`config.mk`:
```
export PLATFORM = ihp-sg13g2
export DESIGN_NAME = uvme_st_loopback
export DESIGN_NICKNAME = d
export VERILOG_FILES = /design/src/rtl/uvme_st_loopback_pkg.sv /design/src/rtl/uvme_st_loopback_fifo.sv /design/src/rtl/uvme_st_loopback.sv
export SDC_FILE = /design/constraint.sdc
export NUM_CORES = 1
export LEC_CHECK = 0
export ABC_AREA = 1
export BUFFER_PORTS_ARGS = -buffer_cell sg13g2_buf_4
export CELL_PAD_IN_SITES_DETAIL_PLACEMENT = 0
export CELL_PAD_IN_SITES_GLOBAL_PLACEMENT = 2
export CORE_MARGIN = 18
export CORE_UTILIZATION = 41
export CTS_CLUSTER_DIAMETER = 80
export DETAILED_ROUTE_END_ITERATION = 10
export PLACE_DENSITY_LB_ADDON = 0.08
export SYNTH_ARGS = -nofsm -noshare
export SYNTH_HDL_FRONTEND = slang
export SYNTH_SLANG_ARGS = --single-unit
```
`constraint.sdc`:
```
create_clock -name clk -period 1.4 [get_ports clk]
set_input_delay 0 -clock clk [delete_from_list [all_inputs] [get_ports clk]]
set_output_delay 0 -clock clk [all_outputs]
set_load 0.01 [all_outputs]
```
`src/rtl/uvme_st_loopback_pkg.sv`:
```
// uvme_st_loopback_pkg
// Shared types and sizing helpers for the self-test loopback stage.
//   lb_state_e        : loopback FSM state (CUT, SF_HOLD, SF_FORCE)
//   lb_ptr_width()    : buffer pointer width for a given depth
//   lb_level_width()  : width of a 0..DEPTH occupancy count
package uvme_st_loopback_pkg;

  typedef enum logic [1:0] {
    CUT      = 2'd0,
    SF_HOLD  = 2'd1,
    SF_FORCE = 2'd2
  } lb_state_e;

  function automatic int lb_ptr_width(input int depth);
    return $clog2(depth);
  endfunction

  // One extra bit so that a completely full buffer (DEPTH) is representable.
  function automatic int lb_level_width(input int depth);
    return $clog2(depth) + 1;
  endfunction

endpackage

```
`src/rtl/uvme_st_loopback_fifo.sv`:
```
// uvme_st_loopback_fifo
// Word + last-flag storage for the loopback stage.
//   clk, reset            : clock, synchronous active-high reset
//   push, push_data/last  : write one entry (caller guarantees not full)
//   pop                   : retire the head entry (caller guarantees not empty)
//   head_data, head_last  : current head entry (stale but stable when empty)
//   level                 : number of entries held, 0..DEPTH
module uvme_st_loopback_fifo
  import uvme_st_loopback_pkg::*;
#(
  parameter int DATA_WIDTH = 32,
  parameter int DEPTH      = 8
) (
  input  logic                              clk,
  input  logic                              reset,
  input  logic                              push,
  input  logic [DATA_WIDTH-1:0]             push_data,
  input  logic                              push_last,
  input  logic                              pop,
  output logic [DATA_WIDTH-1:0]             head_data,
  output logic                              head_last,
  output logic [lb_level_width(DEPTH)-1:0]  level
);

  localparam int PW = lb_ptr_width(DEPTH);

  logic [DATA_WIDTH-1:0] data_mem [DEPTH];
  logic                  last_mem [DEPTH];
  logic [PW-1:0]         wr_ptr;
  logic [PW-1:0]         rd_ptr;

  // Storage, pointers and occupancy. The array is cleared on reset so the
  // head reads as zero afterwards and no pre-reset word can ever resurface.
  // Pointers wrap on their own because DEPTH is a power of two.
  always_ff @(posedge clk) begin
    if (reset) begin
      wr_ptr <= '0;
      rd_ptr <= '0;
      level  <= '0;
      for (int i = 0; i < DEPTH; i++) begin
        data_mem[i] <= '0;
        last_mem[i] <= 1'b0;
      end
    end else begin
      if (push) begin
        data_mem[wr_ptr] <= push_data;
        last_mem[wr_ptr] <= push_last;
        wr_ptr           <= wr_ptr + 1'b1;
      end
      if (pop) begin
        rd_ptr <= rd_ptr + 1'b1;
      end
      case ({push, pop})
        2'b10:   level <= level + 1'b1;
        2'b01:   level <= level - 1'b1;
        default: level <= level;
      endcase
    end
  end

  assign head_data = data_mem[rd_ptr];
  assign head_last = last_mem[rd_ptr];

endmodule

```
`src/rtl/uvme_st_loopback.sv`:
```
// uvme_st_loopback
// Self-test loopback: TX words are buffered and replayed on RX, either
// cut-through or store-and-forward (whole packets), with a sticky flag when
// an oversize SF packet has to be force-released.
//   clk, reset                 : clock, synchronous active-high reset
//   cfg_sf_mode                : 0 cut-through, 1 store-and-forward (taken while empty)
//   tx_valid/ready/data/last   : TX stream into the buffer
//   rx_valid/ready/data/last   : RX stream out of the buffer
//   level                      : words currently buffered
//   err_force_release          : sticky oversize-packet flag
//   err_clear                  : one-cycle pulse clearing the flag
module uvme_st_loopback
  import uvme_st_loopback_pkg::*;
#(
  parameter int DATA_WIDTH = 32,
  parameter int DEPTH      = 8
) (
  input  logic                              clk,
  input  logic                              reset,
  input  logic                              cfg_sf_mode,
  input  logic                              tx_valid,
  output logic                              tx_ready,
  input  logic [DATA_WIDTH-1:0]             tx_data,
  input  logic                              tx_last,
  output logic                              rx_valid,
  input  logic                              rx_ready,
  output logic [DATA_WIDTH-1:0]             rx_data,
  output logic                              rx_last,
  output logic [lb_level_width(DEPTH)-1:0]  level,
  output logic                              err_force_release,
  input  logic                              err_clear
);

  localparam int                LW         = lb_level_width(DEPTH);
  localparam logic [LW-1:0]     FULL_LEVEL = LW'(DEPTH);

  lb_state_e     state;
  logic [LW-1:0] pkt_cnt;
  logic          push;
  logic          pop;
  logic          force_trip;

  // tx_ready comes only from the registered level, so a pop in the same
  // cycle never frees space early and rx_ready has no path to tx_ready.
  assign tx_ready = ~reset & (level != FULL_LEVEL);
  assign push     = tx_valid & tx_ready;
  assign pop      = rx_valid & rx_ready;

  // An SF packet that fills the buffer without a last word would deadlock,
  // so it is released as a stream instead.
  assign force_trip = (state == SF_HOLD) && (level == FULL_LEVEL) && (pkt_cnt == '0);

  uvme_st_loopback_fifo #(
    .DATA_WIDTH (DATA_WIDTH),
    .DEPTH      (DEPTH)
  ) u_fifo (
    .clk       (clk),
    .reset     (reset),
    .push      (push),
    .push_data (tx_data),
    .push_last (tx_last),
    .pop       (pop),
    .head_data (rx_data),
    .head_last (rx_last),
    .level     (level)
  );

  // RX gating: stream modes show anything buffered, hold mode only once a
  // complete packet is inside. Inputs are all registered state.
  always_comb begin
    rx_valid = 1'b0;
    case (state)
      CUT, SF_FORCE: rx_valid = (level != '0);
      SF_HOLD:       rx_valid = (pkt_cnt != '0);
      default:       rx_valid = 1'b0;
    endcase
  end

  // Mode FSM, complete-packet count and sticky error flag. The mode is only
  // re-latched while the buffer is idle and empty so a packet never changes
  // mode halfway. pkt_cnt counts buffered last flags in every state, so it
  // is already correct when a forced release hands back to SF_HOLD.
  always_ff @(posedge clk) begin
    if (reset) begin
      state             <= CUT;
      pkt_cnt           <= '0;
      err_force_release <= 1'b0;
    end else begin
      if ((level == '0) && !push) begin
        state <= cfg_sf_mode ? SF_HOLD : CUT;
      end else begin
        case (state)
          SF_HOLD:  if (force_trip)        state <= SF_FORCE;
          SF_FORCE: if (pop && rx_last)    state <= SF_HOLD;
          default:                         state <= state;
        endcase
      end

      case ({push && tx_last, pop && rx_last})
        2'b10:   pkt_cnt <= pkt_cnt + 1'b1;
        2'b01:   pkt_cnt <= pkt_cnt - 1'b1;
        default: pkt_cnt <= pkt_cnt;
      endcase

      // A new error outranks a simultaneous clear.
      if (force_trip) begin
        err_force_release <= 1'b1;
      end else if (err_clear) begin
        err_force_release <= 1'b0;
      end
    end
  end

endmodule

```
* Word-level counts from Yosys, hierarchy flattened *
Memories as Yosys holds them, arrays and structs flattened. A register that Yosys moved wholly into a read port is not among the register bits.
Index checks and enable logic that the tools add are counted.

cells by class
  add/subtract/negate cells = 6
  eq/ne operators = 10
  muxes and demuxes = 25
  bitwise operators = 4
  reduce and logical (&&, ||, !) cells = 19

operators with widths
  operator             count
  $mux 32              1
  $reduce_or 32->1     1
  $mux 3               6
  $pmux 4 s2           2
  $mux 1               11
  $add 4x1->4 const B  2
  $logic_not 4->1      2
  $reduce_bool 4->1    2
  $sub 4x1->4 const B  2
  $add 3x1->3 const B  2
  $eq 2x1->1 const B   3
  $eq 2x2->1 const B   3
  $mux 2               3
  $reduce_bool 2->1    3
  $logic_and 1x1->1    5
  $eq 4x4->1 const B   1
  $ne 4x4->1 const B   1
  $pmux 2 s2           1
  $and 1x1->1          3
  $ne 3x2->1 const B   1
  $ne 3x3->1 const B   1
  $reduce_and 3->1     1
  $reduce_bool 3->1    1
  $logic_not 2->1      1
  other kinds (5)      5

storage, ports and cells
  register bits = 17
  RAM bits = 264
  bits of input ports = 39
  output and inout port bits = 40
  word-level logic and storage cells = 72
  memories = 2

memories
  name             depth  bits a word  read ports  clocked after Yosys merged registers in  write ports  RTL line                     source
  u_fifo.data_mem  8      32           1           1                                        8            uvme_st_loopback_fifo.sv:27  logic [DATA_WIDTH-1:0] data_mem [DEPTH];
  u_fifo.last_mem  8      1            1           1                                        8            uvme_st_loopback_fifo.sv:28  logic last_mem [DEPTH];

* Logic depth before layout (Yosys ltp) *
  word-level depth = 8
  gate-level depth with buffers = 14
  mapped depth without buffers = 12

* By module *
From an unflattened synthesis, not the netlist that was laid out.

second synthesis, totals
  cell total of the unflattened synthesis = 1539
  area, all modules = 25858.8 µm²

modules (own cells, without submodules)
  module                 times used  cells an instance  area each (µm²)  sequential area each (µm²)
  uvme_st_loopback_fifo  1           1457               24902.6          13569.9
  uvme_st_loopback       1           82                 956.2            342.9

* Worst setup path after synthesis *
Ideal clock, no wire load.

  path kind = register to register
  start point = register u_fifo.level[0]
  end point = memory u_fifo.data_mem[7][12]
  library setup time = 125 ps
  data arrival time = 1128 ps
  required time = 1275 ps
  slack = 147 ps
  stages on the path, launching flop included = 15
  path buffers = 2
  period minus slack after synthesis = 1253 ps
  cell sequence = dfrbpq_1 inv_4 nand3_1 and2_2 nand2_2 inv_4 nand2_2 nor2_2 inv_2 nor2_2 nor2_2 buf_8 buf_16 nand2_1 o21ai_1

RTL lines
  item                    RTL line                     source
  from (decl)             uvme_st_loopback_fifo.sv:22  output logic [lb_level_width(DEPTH)-1:0] level
  from (signal assigned)  uvme_st_loopback_fifo.sv:54  2'b10: level <= level + 1'b1;
  from (signal assigned)  uvme_st_loopback_fifo.sv:55  2'b01: level <= level - 1'b1;
  from (signal assigned)  uvme_st_loopback_fifo.sv:56  default: level <= level;
  to (decl)               uvme_st_loopback_fifo.sv:27

==> flow_summary.json <==
{
  "synth.avg_cell_area_um2": 16.3,
  "clk_pin_slew_worst_paths_ps": 30,
  "grt_max_degree": 9,
  "peakVddDrop_mv": 37.9,
  "fin_area_um2": 32800,
  "cts_buffers": 45,
  "synth_comb_area_leader": "compound AO/OA/AOI/OAI gates",
  "final_nets": 2101,
  "setup_viol": 0,
  "synthXorXnorAreaFrac": 0.00175,
  "timing.fmax_mhz": 729,
  "cp-end-kind": "flop",
  "die_w_um": 283,
  "place_congestion": 0.483,
  "placed_area_um2": 28700,
  "synth_top_area_frac": 0.558,
  "utilization": 0.551,
  "drv_cap": 0,
  "synth_mux_area_frac": 0.0233,
  "synth.largest_area_cell": "dfrbpq_1",
  "startpoint_type": "flop",
  "power_density_nw_per_um2": 671,
  "ant_nets": 0,
  "antenna_found_initial": 0,
  "final_hold_viol_count": 0,
  "min_path_cells": 3,
  "area.growth.synth_to_final_pct": 31.7,
  "ys_ff_latch": 284,
  "syn_area_um2": 24900,
  "required_ps": 1570,
  "status": "complete, no violations",
  "drv_fanout": 0,
  "critPathArrivalTime_ps": 1550,
  "fin_setup_tns_ps": 0,
  "firstDrtPassIters": 4,
  "dr_total_vias": 11400,
  "hpwlAfterDp_mm": 40.5,
  "clock_latency_ps": 310,
  "drt-wirelength-per-cell_um": 26.6,
  "final_layout_size_suffix_gt1_frac": 0.187,
  "numClockSinks": 284,
  "die_h_um": 283,
  "avgViaCountPerCell": 5.51,
  "grt_pass1_vias": 11900,
  "ys_types": 28,
  "relSlewSlack": 0.897,
  "design.core.area_um2": 59600,
  "drv_slew": 0,
  "crit_fanout": 8,
  "routed_wl_mm": 54.9,
  "tap_cells": 0,
  "hold_class": "input pin to flop",
  "pin_count": 79,
  "start_util": 0.418,
  "die_area_um2": 79800,
  "drt_iter0_drc": 387,
  "cellLeakagePower_nw": 1890,
  "cts_root_buf": "buf_8",
  "synth_compound_area_frac": 0.202,
  "h-tree-depth": 3,
  "cts_buffer_depth": 3,
  "post-route-period-util": 0.980,
  "overflow": 0,
  "fp-row-count": 64,
  "ys_seq_area_frac": 0.558,
  "rsz0062_at_grt": "yes",
  "skew_ps": 9.98,
  "fin_hold_ws_ps": 11.6,
  "synthSimpleGateAreaFrac": 0.131,
  "crit_type": "flop to flop",
  "yosysWarnings": 1,
  "min_period_ps": 1370,
  "worst_pin_slew_ps": 259,
  "grt_usage": 0.0891,
  "cts_tree": "done",
  "r2r_cells": 15,
  "n_antenna_cell": 0,
  "drc_errors": 0,
  "grt_pass1_wl_mm": 83.3,
  "portBuffers": 78,
  "synthCells": 1526,
  "synthTopCellsByArea": "dfrbpq_1 (56%), o21ai_1 (17%), nand2_1 (8.1%), a21oi_1 (2.9%), inv_1 (2.6%)"
}
## cells by family (layout without fill, tap and decap cells)
kind of cell | after synthesis | count (layout)
compound gates | 551 | 551
simple gates | 421 | 421
flops | 284 | 284
buf+inv | 234 | 491
mux | 32 | 32
xor+xnor | 3 | 3
other cells | 1 | 284
## routing by layer
layer   wire length (um)  global-route usage  part of all wire  vias up
Metal1                 -                   -                 -     6083
Metal2             30000               0.219              0.55     5190
Metal3             24300               0.145              0.44      106
Metal4               581                   0             0.011        0
Metal5                 0                   0                 0        -
## repair_timing
item | in CTS | in global routing
pin swaps | 1 | 34
hold buffers | 6 | 0
gates resized for setup | 91 | 174
endpoints found under the setup margin | 57 | 239
setup buffers | 5 | 42
hold endpoints to repair | 10 | 0
## power by group
| group | switching, mW | internal, mW |
|---|---|---|
| clock network | 2.48 | 4.66 |
| logic | 1.71 | 1.63 |
| registers | 0.118 | 11.4 |
## through the flow
step / cells / power [mW] / setup WS, ps
floorplan: 1809 / 13.1 / 147
global placement: 1964 / 14.2 / -5.97
detailed placement: 1964 / 14.2 / -51.8
CTS: 2026 / 21.5 / -0.872
global route: 2066 / 22.7 / -91.0
finish: 2066 / 22.0 / 27.3
## layout make-up
class                   count  area, um2
fillers                  3322      26800
inverters                 127        733
clock inverters             1       5.44
multi-input cells        1007       9120
flip-flops and latches    284      13900
repair buffers            313       4930
clock buffers              50       2050
tie cells                 284       2060
## sequential cells by signal, indices dropped and copies added (netlist names), named ones only
register and flops:
u_fifo.last_mem 8, u_fifo.level 4, u_fifo.wr_ptr 3, u_fifo.data_mem 256, state 2, pkt_cnt 4, u_fifo.rd_ptr 3, err_force_release 1
## placed cells by master, fill, tap and decap left out, types with 3 or more instances in the layout
cell	synthesis	routed
buf_4	9	121
dfrbpq_1	284	278
inv_4	4	7
nand2_1	277	268
mux2_1	32	24
nand2_2	24	33
buf_8	20	70
dfrbpq_2	0	6
nor2_1	78	74
buf_2	23	31
nor2_2	10	14
a21oi_2	7	32
mux2_2	0	8
buf_16	4	58
buf_1	51	77
inv_1	119	119
nand2b_1	5	5
o21ai_1	464	464
a21oi_1	80	55
nand3_1	8	8
dlygate4sd3_1	0	6
tiehi	1	284
xnor2_1	3	3
nor3_1	10	10
## worst max-delay path, cell delays in order (launching register included)
cell,delay [ps]
dfrbpq_2,190
nor2_2,40
nand3_1,50
and2_2,120
nand2_2,110
inv_4,40
nand2_2,70
nor2_2,80
inv_2,40
nor2_2,90
nor2_2,60
buf_8,100
buf_16,80
buf_16,80
nand2_2,30
o21ai_1,40
## cells in the mapped netlist
library cell / count
and2_2: 1
mux2_1: 32
buf_8: 20
nand2_1: 277
nor2_2: 10
inv_2: 4
buf_4: 9
nand2b_1: 5
a21oi_1: 80
nand4_1: 1
a21oi_2: 7
nor4_1: 1
inv_4: 4
nand3_1: 8
nor2b_1: 3
nor2_1: 78
inv_1: 119
buf_1: 51
nand2_2: 24
and2_1: 1
o21ai_1: 464
buf_16: 4
nor3_1: 10
tiehi: 1
nor3_2: 2
xnor2_1: 3
buf_2: 23
dfrbpq_1: 284
## final timing paths
| path | slack (ps) | to | startpoint |
|---|---|---|---|
| setup / recovery | 30 | u_fifo.data_mem[7][19] | u_fifo.level[2] |
| hold reg to reg | 280 | u_fifo.data_mem[0][19] | u_fifo.data_mem[0][19] |
| setup reg to reg | 30 | u_fifo.data_mem[7][19] | u_fifo.level[2] |
| hold / removal | 10 | u_fifo.data_mem[5][11] | tx_data[11] |
Note: power is estimated with default switching activity, not from simulation.
